==> src/rtl/key_debounce_array_if.sv <==
// Pad-side bundle of the key debounce array: raw pad levels in, debounced level and pulses out.
interface key_debounce_array_if #(
  parameter int N_KEYS = 8
);
  logic [N_KEYS-1:0] raw_keys;
  logic [N_KEYS-1:0] key_level;
  logic [N_KEYS-1:0] key_press;
  logic [N_KEYS-1:0] key_release;
  logic [N_KEYS-1:0] key_change;

  modport master (
    output raw_keys,
    input  key_level,
    input  key_press,
    input  key_release,
    input  key_change
  );

  modport slave (
    input  raw_keys,
    output key_level,
    output key_press,
    output key_release,
    output key_change
  );
endinterface

==> src/rtl/key_debounce_array.sv <==
// Multi-channel key front end: 2-flop synchroniser, counter debouncer, registered press/release/change pulses.
// Optional hold-to-repeat per REPEAT_MASK channel when KEY_AUTOREPEAT_EN is defined.
//   state   | meaning
//   RP_IDLE | key released, no repeat timing
//   RP_HOLD | key held, rpc counts toward next repeat pulse
module key_debounce_array #(
  parameter int          N_KEYS          = 8,
  parameter int          DEBOUNCE_CYCLES = 2500000,
  parameter int          CNT_W           = 22,
  parameter bit          ACTIVE_LEVEL    = 1'b1,
  parameter logic [31:0] REPEAT_MASK     = 32'h0000_000B,
  parameter int          REPEAT_DELAY    = 12500000,
  parameter int          REPEAT_PERIOD   = 2500000
) (
  input logic              CLK_25M,
  input logic              RST,
  key_debounce_array_if.slave kif
);

  // Raw level that means "released"; the synchroniser resets here so reset looks like all keys up.
  localparam logic [N_KEYS-1:0] IDLE_RAW = {N_KEYS{~ACTIVE_LEVEL}};
  localparam logic [CNT_W-1:0]  DBC_LAST = CNT_W'(DEBOUNCE_CYCLES - 1);

  logic [N_KEYS-1:0] sync1_q;
  logic [N_KEYS-1:0] sync2_q;
  logic [N_KEYS-1:0] key_s;

  always_ff @(posedge CLK_25M or posedge RST) begin
    if (RST) begin
      sync1_q <= IDLE_RAW;
      sync2_q <= IDLE_RAW;
    end else begin
      sync1_q <= kif.raw_keys;
      sync2_q <= sync1_q;
    end
  end

  assign key_s = sync2_q ^ IDLE_RAW;

`ifdef KEY_AUTOREPEAT_EN
  typedef enum logic {
    RP_IDLE = 1'b0,
    RP_HOLD = 1'b1
  } rp_state_t;

  localparam logic [CNT_W-1:0] DLY_LAST = CNT_W'(REPEAT_DELAY - 1);
  localparam logic [CNT_W-1:0] PER_LAST = CNT_W'(REPEAT_PERIOD - 1);
`else
  logic unused_repeat_cfg;
  assign unused_repeat_cfg = ^{REPEAT_MASK, 32'(REPEAT_DELAY), 32'(REPEAT_PERIOD)};
`endif

  for (genvar i = 0; i < N_KEYS; i++) begin : g_ch
    logic [CNT_W-1:0] dbc_q;
    logic [CNT_W-1:0] dbc_d;
    logic             level_q;
    logic             level_d;
    logic             accept;
    logic             rep_fire;
    logic             press_q;
    logic             release_q;
    logic             change_q;

    // Any sample matching the current level restarts the count: no partial credit for glitches.
    always_comb begin
      dbc_d   = dbc_q;
      level_d = level_q;
      accept  = 1'b0;
      if (key_s[i] == level_q) begin
        dbc_d = '0;
      end else if (dbc_q == DBC_LAST) begin
        level_d = key_s[i];
        dbc_d   = '0;
        accept  = 1'b1;
      end else begin
        dbc_d = dbc_q + 1'b1;
      end
    end

    always_ff @(posedge CLK_25M or posedge RST) begin
      if (RST) begin
        dbc_q     <= '0;
        level_q   <= 1'b0;
        press_q   <= 1'b0;
        release_q <= 1'b0;
        change_q  <= 1'b0;
      end else begin
        dbc_q     <= dbc_d;
        level_q   <= level_d;
        press_q   <= (accept & level_d) | rep_fire;
        release_q <= accept & ~level_d;
        change_q  <= accept;
      end
    end

`ifdef KEY_AUTOREPEAT_EN
    if (REPEAT_MASK[i]) begin : g_rep
      rp_state_t        rp_q;
      rp_state_t        rp_d;
      logic [CNT_W-1:0] rpc_q;
      logic [CNT_W-1:0] rpc_d;
      logic             first_q;
      logic             first_d;
      logic [CNT_W-1:0] rpc_last;

      // The first repeat waits the longer hold delay, later ones use the period.
      assign rpc_last = first_q ? DLY_LAST : PER_LAST;

      always_comb begin
        rp_d     = rp_q;
        rpc_d    = rpc_q;
        first_d  = first_q;
        rep_fire = 1'b0;
        case (rp_q)
          RP_IDLE: begin
            if (accept && level_d) begin
              rp_d    = RP_HOLD;
              rpc_d   = '0;
              first_d = 1'b1;
            end
          end
          RP_HOLD: begin
            if (accept && !level_d) begin
              rp_d  = RP_IDLE;
              rpc_d = '0;
            end else if (rpc_q == rpc_last) begin
              rep_fire = 1'b1;
              rpc_d    = '0;
              first_d  = 1'b0;
            end else begin
              rpc_d = rpc_q + 1'b1;
            end
          end
          default: begin
            rp_d  = RP_IDLE;
            rpc_d = '0;
          end
        endcase
      end

      always_ff @(posedge CLK_25M or posedge RST) begin
        if (RST) begin
          rp_q    <= RP_IDLE;
          rpc_q   <= '0;
          first_q <= 1'b0;
        end else begin
          rp_q    <= rp_d;
          rpc_q   <= rpc_d;
          first_q <= first_d;
        end
      end
    end else begin : g_norep
      assign rep_fire = 1'b0;
    end
`else
    assign rep_fire = 1'b0;
`endif

    assign kif.key_level[i]   = level_q;
    assign kif.key_press[i]   = press_q;
    assign kif.key_release[i] = release_q;
    assign kif.key_change[i]  = change_q;
  end

endmodule

==> src/flat_wrapper.sv <==
// flat-port wrapper written by rule: the top's interface ports become plain ports
module key_debounce_array_flat 
#(
  parameter int          N_KEYS          = 8,
  parameter int          DEBOUNCE_CYCLES = 2500000,
  parameter int          CNT_W           = 22,
  parameter bit          ACTIVE_LEVEL    = 1'b1,
  parameter logic [31:0] REPEAT_MASK     = 32'h0000_000B,
  parameter int          REPEAT_DELAY    = 12500000,
  parameter int          REPEAT_PERIOD   = 2500000
)
  (CLK_25M, RST, kif_raw_keys, kif_key_level, kif_key_press, kif_key_release, kif_key_change);
  key_debounce_array_if #(.N_KEYS(N_KEYS)) kif_i ();
  input logic CLK_25M;
  input logic RST;
  input wire logic [$bits(kif_i.raw_keys)-1:0] kif_raw_keys;
  output wire logic [$bits(kif_i.key_level)-1:0] kif_key_level;
  output wire logic [$bits(kif_i.key_press)-1:0] kif_key_press;
  output wire logic [$bits(kif_i.key_release)-1:0] kif_key_release;
  output wire logic [$bits(kif_i.key_change)-1:0] kif_key_change;
  assign kif_i.raw_keys = kif_raw_keys;
  assign kif_key_level = kif_i.key_level;
  assign kif_key_press = kif_i.key_press;
  assign kif_key_release = kif_i.key_release;
  assign kif_key_change = kif_i.key_change;
  key_debounce_array #(.N_KEYS(N_KEYS), .DEBOUNCE_CYCLES(DEBOUNCE_CYCLES), .CNT_W(CNT_W), .ACTIVE_LEVEL(ACTIVE_LEVEL), .REPEAT_MASK(REPEAT_MASK), .REPEAT_DELAY(REPEAT_DELAY), .REPEAT_PERIOD(REPEAT_PERIOD)) u_core (.CLK_25M(CLK_25M), .RST(RST), .kif(kif_i));
endmodule
==> config.mk <==
export PLATFORM = asap7
export DESIGN_NAME = key_debounce_array_flat
export DESIGN_NICKNAME = d
export VERILOG_FILES = /design/src/rtl/key_debounce_array_if.sv /design/src/rtl/key_debounce_array.sv /design/src/flat_wrapper.sv
export SDC_FILE = /design/constraint.sdc
export NUM_CORES = 1
export LEC_CHECK = 0
export ABC_AREA = 1
export BUFFER_PORTS_ARGS = -buffer_cell BUFx2_ASAP7_75t_R
export CORE_MARGIN = 3
export CORE_UTILIZATION = 60
export CORNER = TC
export DETAILED_ROUTE_END_ITERATION = 10
export MAX_ROUTING_LAYER = M5
export PLACE_DENSITY = 0.8
export SYNTH_ARGS = -nofsm -noshare
export SYNTH_HDL_FRONTEND = slang
export SYNTH_SLANG_ARGS = --single-unit
==> constraint.sdc <==
# times in ps, capacitances in fF
create_clock -name CLK_25M -period 1860 [get_ports CLK_25M]
set_clock_uncertainty 5 [all_clocks]
set_input_delay 93 -clock CLK_25M [delete_from_list [all_inputs] [get_ports CLK_25M]]
set_output_delay 93 -clock CLK_25M [all_outputs]
set_load 0.5 [all_outputs]
==> results.md, run 1 <==
* CTS sink count at 224
* Reg-to-reg startpoint: u_core.g_ch[2].dbc_q[3]
* Max Freq at approximately 3000 MHz
* Post-DRT Antenna Nets at 0
* Synth Instances at 1,400
* ANT cells at 0
* DIE AREA at 575 um2
* RSZ-0062 raised after global routing: no
* Residual DRC at 0
* Ys async rst share at 100%
* DP HPWL at 2.25 mm
* First-pass GRT wire length at between 5 and 6 mm
* Mean Syn Cell Area at 0.138 um2
* H-tree levels at 1
* Root buf cell: BUFx4
* Max-Cap Viols at 0
* Grt ovf at 0
* Worst Setup Path Type: flip-flop to output pin
* RR Endpoint: u_core.g_ch[2].dbc_q[13]
* Routability cong. at between 0.5 and 0.6
* Worst setup EP type: output pin
* I/O pin count at 42
* Worst hold stages at 2
* Layout Cells excl Fill at ~1,800
* Fillers at roughly 1,700
* Drt first pass iters at 3
* Synth-to-Final Area Change at 11.3%
* IO Port Bufs at 41
* Area of the multi-input gates at 96.3 um2
* Via count at 11,875
* Min Tclk post-route at 329 ps
* Worst Path Max Fanout at 4
* Seq cells post-synth at 224
* Clock latency on the worst-skew pair at roughly 100 ps
* Post-CTS setup repair buffer count at 0
* Hold Crit Class: input port to flip-flop
* Register area at 84.9 um2
* Design Power at 229 uW
* Starting Density at about three fifths
* CP Launch Type: flip-flop
* Site Rows at 65
* Max Slew Vio Count at 0
* # placed instances at 1,754
* Ys flop type: DFFASRHQNx1
* Outcome: finished clean
* VDD IR max at 0.413 mV
* Area of the mapped netlist at around 190 um2
* Crit path DAT at approximately 230 ps
* WL per Instance at around 1.7 um
* Max transition margin at 24.1%
* Worst reg-to-reg setup slack at around 1500 ps
* Core Area at 315 um2
* CP top delay family: flip-flops
* Hold Vio Cnt, Final at 0
* Worst R2R Path Depth at 7
* Count of cell types in the netlist at 35
* Final period util at 17.7%
* Yosys warns at 1
* HP Start: kif_raw_keys[1]
* Buf+Inv Stages, Crit Path at 2
* CP max stage cell: DFFASRHQNx1
* Final WL at 3.04 mm
* Die H at 24.0 um
* Tightest Pin Transition at 243 ps
* Clk slew on worst S/H paths at ~15 ps
* Initial DRC Count at 233
* Pwr dens at 1060 nW/um2
* Vias in the first global route at 11,374
* Tot GR Track Use at 8.21%
* CTS Buf Count at 28
* Largest net degree at the start of global routing at 93
* Crit. path cell count at 2
* Cells along the critical path: INVx1 -> BUFx2
* # setup viols final at 0
* CP max stage delay at approximately 74 ps
* Post-synthesis sequential area ratio at 43.8%
* CTS tree: built
* CTS Buffer Depth at 3
* P_leak at roughly 0.14 uW
* Via-per-instance ratio at 6.54
* Share of layout cells above drive strength 1 at 18.1%
* Critical Path RT at 1762 ps
* Die Wd at 24.0 um
* Nets at approximately 1,700
* Hold Path Sink: u_core.sync1_q[1]
* Setup TNS at 0 ps
## state kept, by name, summed over array words and instances (netlist names)
register,count
u_core.sync1_q,8
u_core.g_ch.release_q,8
u_core.g_ch.change_q,8
u_core.g_ch.press_q,8
u_core.g_ch.level_q,8
u_core.key_s,8
u_core.g_ch.dbc_q,176
## per-layer routing
layer	global-route usage, %	vias up	routed length [um]
M7	-	-	0
M6	-	0	0
M5	0.980	0	61
M4	1.41	65	216
M3	13.1	460	1530
M2	15.0	6648	1220
M1	-	4702	-
## how the worst max path moves through the flow
stage | from | endpoint | slack (ps)
after floorplan | RST | u_core.g_ch[0].change_q | 1146
after detailed placement | RST | u_core.g_ch[0].dbc_q[1] | 1524
after global placement | RST | u_core.g_ch[0].dbc_q[17] | 1526
after global routing | u_core.g_ch[4].level_q | kif_key_level[4] | 1517
final | u_core.g_ch[4].level_q | kif_key_level[4] | 1531
after CTS | u_core.g_ch[4].level_q | kif_key_level[4] | 1525
## synth_stat cells (2+ instances only)
master | number | area (um2)
BUFx3 | 4 | 0.350
OR3x1 | 15 | 1.31
BUFx6f | 3 | 0.437
AND4x1 | 17 | 1.74
NAND2x2 | 12 | 1.75
AND2x4 | 3 | 0.437
NOR2x1 | 234 | 20.5
AOI211x1 | 7 | 1.22
AOI21x1 | 49 | 5.72
NOR3x1 | 36 | 5.77
INVx3 | 4 | 0.292
INVx1 | 179 | 7.83
OR2x2 | 7 | 0.612
AND2x2 | 72 | 6.30
AO21x1 | 54 | 4.72
INVx4 | 2 | 0.175
XOR2x2 | 30 | 4.81
OA211x2 | 5 | 0.583
OAI21x1 | 34 | 3.97
NAND2x1 | 167 | 14.6
OA21x2 | 24 | 2.45
XNOR2x2 | 3 | 0.481
INVx2 | 14 | 0.816
NOR2x2 | 21 | 3.06
OR4x1 | 3 | 0.306
NAND3x1 | 43 | 6.90
AND3x1 | 95 | 8.31
DFFASRHQNx1 | 224 | 84.9
BUFx2 | 33 | 2.41
## area by class of cell
class                   count  share of cell area, %
flip-flops and latches    224                   39.3
tie cells                 224                   4.54
repair buffers             56                   1.90
clock inverters             1                 0.0338
clock buffers              48                   3.61
well taps                 130                   1.76
multi-input cells         934                   44.6
inverters                 199                   4.24
## metrics by stage
stage               utilization, %  cell area [um2]  setup WS [ps]  hold WS [ps]
CTS                           68.5              216           1525        0.0420
global placement              65.8              207           1526          41.7
floorplan                        -              204           1146          41.6
global route                  68.6              216           1517        0.0942
finish                        68.6              216           1531          6.86
detailed placement            65.8              207           1524          42.1
## report_power, final
part	switching [uW]	internal, uW	total (uW)
Clock	49.8	79.3	129
Sequential	1.87	83.1	85.0
Combinational	11.2	3.19	14.5
## worst reg2reg max path: stages (launching register included)
cell	delay, ps
DFFASRHQNx1	77
NOR2x2	23
NAND2x2	16
NOR2x2	14
AND2x4	25
INVx4	9
OAI21x1	94
NOR2x1	45
## cell usage in the layout, fill, tap and decap left out, types with 2 or more instances in the layout
master,count
OAI21x1,34
XNOR2x2,3
INVx3,5
INVx1,178
INVx4,3
BUFx3,2
AOI211x1,7
OA21x2,24
OR3x1,15
NAND2x1,167
TIEHIx1,224
NAND3x1,43
BUFx4,3
AND3x1,95
NAND2x2,12
OA211x2,5
AND2x4,3
NOR2x1,234
NOR3x1,36
XOR2x2,30
AND2x2,72
OR4x1,3
DFFASRHQNx1,224
AND4x1,17
INVx2,14
AO21x1,54
OR2x2,7
BUFx2,58
NOR2x2,21
AOI21x1,49
BUFx8,40
## kinds of logic after synthesis
group,Yosys count,share of synthesized area [%]
AND/OR/NAND/NOR,727,37.2
buffers and inverters,241,6.54
flip-flops,224,43.8
AO/OA/AOI/OAI,174,9.75
XOR/XNOR,33,2.73
other,1,0.0226
## what timing repair did
action | 4_1_cts | 5_1_grt
endpoints found under the hold margin | 8 | 3
hold buffers | 10 | 3
gates resized for setup | 0 | 0
(Power assumes the default switching activity.)
==> run 2, diff against run 1 <==
Clock period 1860 ps to 340 ps, I/O delays scaled along.
==> run 2 against run 1 <==
Net effect:
- sequential share of layout area fell by 0.59 points
- non-clock buffer count rose by 48
- combinational power rose to 6.2 times the previous value
- design area rose by 1.5%
- register-to-register slack got worse by 1500 ps
- count of clock-buffer cells in the layout fell by 2
- largest power group unchanged
- global-route usage rose by 0.30 points
- largest cell class unchanged
- sequential power rose to 5.5 times the previous value
- final cell count rose by 2.6%
==> results.md, run 2 (synthesized netlist as in run 1, its figures left out) <==
* Outcome: finished clean
* Setup TNS at 0 ps
* Most frequent cells in the layout: NOR2x1 (234), DFFASRHQNx1 (224), TIEHIx1 (224)
* Post-CTS Hold Fix Bufs at 53
* Die H at 24.0 um
* RSZ-0062 raised after global routing: no
* Worst Setup Path Type: flip-flop to flip-flop
* Design Power at 1220 uW
* Sw Ratio at 28.6%
* Max transition margin at 49.3%
* Comb power frac at 7.4%
* Core Area at 315 um2
* Worst R2R Path Depth at 6
* Tot GR Track Use at 8.51%
* Worst reg-to-reg setup slack at 50 ps
* Hold WS at 7.77 ps
* Reg-to-reg startpoint: u_core.g_ch[1].dbc_q[0]
* H-tree levels at 1
* Share of layout cells above drive strength 1 at 20.4%
* # placed instances at 1,762
* Commonest non-fill, non-tap cell in the layout: NOR2x1
* Crit. path cell count at 6
* # setup viols final at 0
* Critical Path RT at a little over 400 ps
* CP max stage delay at between 70 and 80 ps
* Pwr dens at 5570 nW/um2
* Final Util at a little over two thirds
* Routability cong. at approximately 0.6
* IO Port Bufs at just over 40
* Min Tclk post-route at 290 ps
* Buf+Inv Stages, Crit Path at 0
* Hold Vio Cnt, Final at 0
* CTS sink count at 224
* I/O pin count at 42
* Layout Cells excl Fill at 1,863
* Crit path DAT at 359 ps
* Worst setup EP type: flip-flop
* Post-DRT Antenna Nets at 0
* Nets at 1,725
* Clock network fraction of total power at 54.6%
* Register area at ~85 um2
* CP top delay family: simple AND/OR/NAND/NOR gates
* Site Rows at 65
* Die Wd at 24.0 um
* Via-per-instance ratio at 6.51
* First-pass GRT wire length at 5.36 mm
* Root buf cell: BUFx4
* Hold Crit Class: input port to asynchronous set/reset pin
* Clk slew on worst S/H paths at 16 ps
* Synth-to-Final Area Change at 13.1%
* Clock latency on the worst-skew pair at 101 ps
* CP dominant cell by count: NOR2x1
* Tightest Pin Transition at approximately 160 ps
* CTS Buffer Depth at 3
* Via count at around 12,000
* Top reg by flops: u_core.g_ch.dbc_q
* Post-CTS setup repair buffer count at 0
* Area of the multi-input gates at about 96 um2
* Starting Density at between 60 and 70%
* Max-Cap Viols at 0
* WL per Instance at 1.69 um
* Fillers at 1,663
* Psw at 349 uW
* Drt first pass iters at 4
* CP max stage cell: DFFASRHQNx1
* Number of flip-flops in the largest register at 176
* Grt ovf at 0
* Int Pwr at 873 uW
* Vias in the first global route at around 12,000
* P_leak at 0.146 uW
* Residual DRC at 0
* CP Launch Type: flip-flop
* Initial DRC Count at 225
* CTS Buf Count at 28
* Max Slew Vio Count at 0
* RR Endpoint: u_core.g_ch[1].dbc_q[5]
* Max Freq at 3450 MHz
* Final period util at 85.2%
* Final WL at 3.15 mm
* CTS tree: built
* Cells along the critical path: NOR2x1 -> NAND2x2 -> NOR2x1 -> NAND2x1 -> OAI21x1 -> AOI21x1
* Largest net degree at the start of global routing at 83
* Worst Path Max Fanout at 11
* VDD IR max at 2.22 mV
* Sequential power share at a little under two fifths
* DP HPWL at 2.29 mm
* DIE AREA at 575 um2
* ANT cells at 0
[run 2: cell types whose count changed in the layout (fill, tap and decap cells not counted)]
cell	previous run	this run
BUFx3	2	7
INVx6	0	1
BUFx2	58	101
BUFx10	1	3
BUFx6f	0	3
BUFx8	40	33
[run 2: per-layer routing]
layer	vias up	routed length [um]	global-route usage, %
M7	-	0	-
M6	0	0	-
M5	0	64	0.939
M4	59	261	1.56
M3	528	1600	13.8
M2	6741	1220	15.3
M1	4797	-	-
[run 2: final cells by class]
class | instances | share of cell area, %
well taps | 130 | 1.73
tie cells | 224 | 4.47
inverters | 199 | 4.19
multi-input cells | 934 | 43.9
repair buffers | 104 | 3.65
clock buffers | 46 | 3.24
clock inverters | 2 | 0.0732
flip-flops and latches | 224 | 38.7
[run 2: power by group through the flow]
stage | Sequential (uW) | Combinational (uW) | Clock (uW)
after detailed placement | 475 | 78.8 | 0
after CTS | 465 | 89.4 | 676
after global placement | 475 | 78.0 | 0
after global routing | 464 | 96.5 | 703
after floorplan | 475 | 69.1 | 0
final | 465 | 90.1 | 667
[run 2: worst max-delay path by stage]
stage                                  startpoint                  endpoint
after detailed placement  u_core.g_ch[3].dbc_q[0]  u_core.g_ch[3].dbc_q[18]
after global routing      u_core.g_ch[1].dbc_q[0]  u_core.g_ch[1].dbc_q[21]
after CTS                 u_core.g_ch[1].dbc_q[0]   u_core.g_ch[1].dbc_q[5]
after global placement    u_core.g_ch[1].dbc_q[0]  u_core.g_ch[1].dbc_q[18]
after floorplan                               RST   u_core.g_ch[0].change_q
final                     u_core.g_ch[1].dbc_q[0]   u_core.g_ch[1].dbc_q[5]
[run 2: stage by stage]
step                      cell area [um2]  worst slack [ps]
after floorplan                       204              18.3
after CTS                             219              48.6
after global placement                208              57.3
final                                 219              50.3
after detailed placement              208              53.6
after global routing                  219              37.3
[run 2: tightest hold or removal path, delay by kind of cell]
| kind | cells | cell delay [ps] |
|---|---|---|
| buffers and inverters | 7 | 126 |
==> run 3, diff against run 2 <==
Settings changed: GPL_TIMING_DRIVEN set to 0.
==> run 3 against run 2 <==
Net effect:
- first-iteration DRC count rose by 18%
- fmax rose by 0.60%
- utilization is 1.3 points higher
- critical path depth grew 1
- global-route usage is 0.11 points lower
- via count rose by 1.5%
- sequential power about the same
- critical path type unchanged
- largest cell class unchanged
==> results.md, run 3 (synthesized netlist as in run 1, its figures left out) <==
* RR Endpoint: u_core.g_ch[2].dbc_q[18]
* Clk slew on worst S/H paths at 16 ps
* Min Tclk post-route at approximately 290 ps
* CTS sink count at 224
* ANT cells at 0
* Crit path DAT at 364 ps
* Core Area at 315 um2
* Top reg by flops: u_core.g_ch.dbc_q
* Outcome: finished clean
* Psw at roughly 350 uW
* Routability cong. at around 0.59
* Residual DRC at 0
* Final WL at 3.11 mm
* Hold Crit Class: input port to asynchronous set/reset pin
* Commonest non-fill, non-tap cell in the layout: NOR2x1
* Drt first pass iters at 4
* Reg-to-reg startpoint: u_core.g_ch[2].dbc_q[16]
* Die H at between 20 and 25 um
* Number of flip-flops in the largest register at 176
* Tightest Pin Transition at 208 ps
* CP Capture Point: u_core.g_ch[2].dbc_q[18]
* Worst reg-to-reg setup slack at 52 ps
* Int Pwr at 908 uW
* Max-Cap Viols at 0
* Via-per-instance ratio at 6.47
* H-tree levels at 1
* Design Power at 1260 uW
* P_leak at about 0.15 uW
* Post-cts resize count at 0
* Synth-to-Final Area Change at 15.2%
* Pwr dens at approximately 5600 nW/um2
* Worst Setup Path Type: flip-flop to flip-flop
* Hold Vio Cnt, Final at 0
* RSZ-0062 raised after global routing: no
* Starting Density at between 60% and 70%
* Critical Path RT at 415 ps
* Max Slew Vio Count at 0
* CTS tree: built
* Worst Path Max Fanout at 10
* Vias in the first global route at 11,772
* Fillers at 1,642
* Final period util at 84.7%
* Sequential power share at 36.9%
* Worst setup startpoint: u_core.g_ch[2].dbc_q[16]
* IO Port Bufs at 41
* I/O pin count at 42
* WL per Instance at approximately 1.6 um
* Final Util at between 70% and 80%
* CP Launch Type: flip-flop
* Worst R2R Path Depth at 7
* Post-Layout Inst Area at 223 um2
* Die Wd at 24.0 um
* Nets at roughly 1,800
* Post-CTS setup repair buffer count at 0
* DP HPWL at 2.28 mm
* CP max stage cell: DFFASRHQNx1
* Max Freq at 3470 MHz
* # setup viols final at 0
* Largest net degree at the start of global routing at 69
* Sw Ratio at 27.9%
* Comb power frac at 7.6%
* CTS Buffer Depth at 3
* Clock latency on the worst-skew pair at 100 ps
* Post-DRT Antenna Nets at 0
* CP max stage delay at 84 ps
* Most frequent cells in the layout: NOR2x1 (234), DFFASRHQNx1 (224), TIEHIx1 (224)
* Root buf cell: BUFx4
* DIE AREA at between 500 and 600 um2
* Site Rows at 65
* Cells along the critical path: AND2x4 -> NAND3x1 -> NOR2x1 -> NAND2x1 -> OAI21x1 -> BUFx12f -> AOI21x1
* Share of layout cells above drive strength 1 at 22.1%
* Post-CTS Hold Fix Bufs at 53
* Initial DRC Count at 265
* CTS Buf Count at 28
* Via count at 12,303
* Clock network fraction of total power at 55.6%
* Grt ovf at 0
* First-pass GRT wire length at 5.30 mm
* Worst setup EP type: flip-flop
* Max transition margin at 34.9%
* Tot GR Track Use at 8.40%
* Placed cell areas at 212 um2
* VDD IR max at 2.27 mV
-- run 3: layout make-up --
cell class	instances	area, um2	area share (%)
tie cells	224	9.80	4.38
clock buffers	52	7.77	3.48
well taps	130	3.79	1.70
plain buffers	42	3.57	1.60
inverters	199	9.19	4.11
repair buffers	97	8.16	3.65
flip-flops and latches	224	84.9	38.0
multi-input cells	934	96.3	43.1
-- run 3: power by group through the flow --
stage / logic (uW) / registers, uW / clock network [uW]
after global placement: 77.9 / 476 / 0
after global routing: 101 / 465 / 736
after CTS: 94.1 / 465 / 709
final: 95.3 / 465 / 701
after detailed placement: 83.9 / 475 / 0
after floorplan: 69.1 / 475 / 0
-- run 3: metal layers --
metal,routed length [um],vias up,track usage [%]
M1,-,4871,-
M2,1210,6886,14.9
M3,1590,486,13.8
M4,245,60,1.48
M5,62,0,0.966
M6,0,0,-
M7,0,-,-
-- run 3: worst min path at each step --
stage	start	to	slack (ps)
floorplan	kif_raw_keys[0]	u_core.sync1_q[0]	2
global placement	kif_raw_keys[7]	u_core.sync1_q[7]	17
detailed placement	kif_raw_keys[7]	u_core.sync1_q[7]	18
CTS	RST	u_core.sync1_q[0]	3
global route	RST	u_core.sync1_q[0]	3
finish	RST	u_core.sync1_q[0]	8
-- run 3: critical path, delay by kind of cell, from the launching register on --
family                 cells  cell delay, ps
flip-flops                 1              84
buffers and inverters      1              35
AND/OR/NAND/NOR            4              92
AO/OA/AOI/OAI              2              48
-- run 3: through the flow --
stage          worst slack, ps  std cells  hold WS, ps  setup TNS (ps)
6_report                  52.0       1902         8.14               0
3_3_place_gp             -96.6       1794         17.4          -18253
4_1_cts                   51.8       1902         3.37               0
5_1_grt                   41.8       1902         2.93               0
2_1_floorplan             18.3       1623         1.62               0
3_5_place_dp              52.2       1797         17.6               0
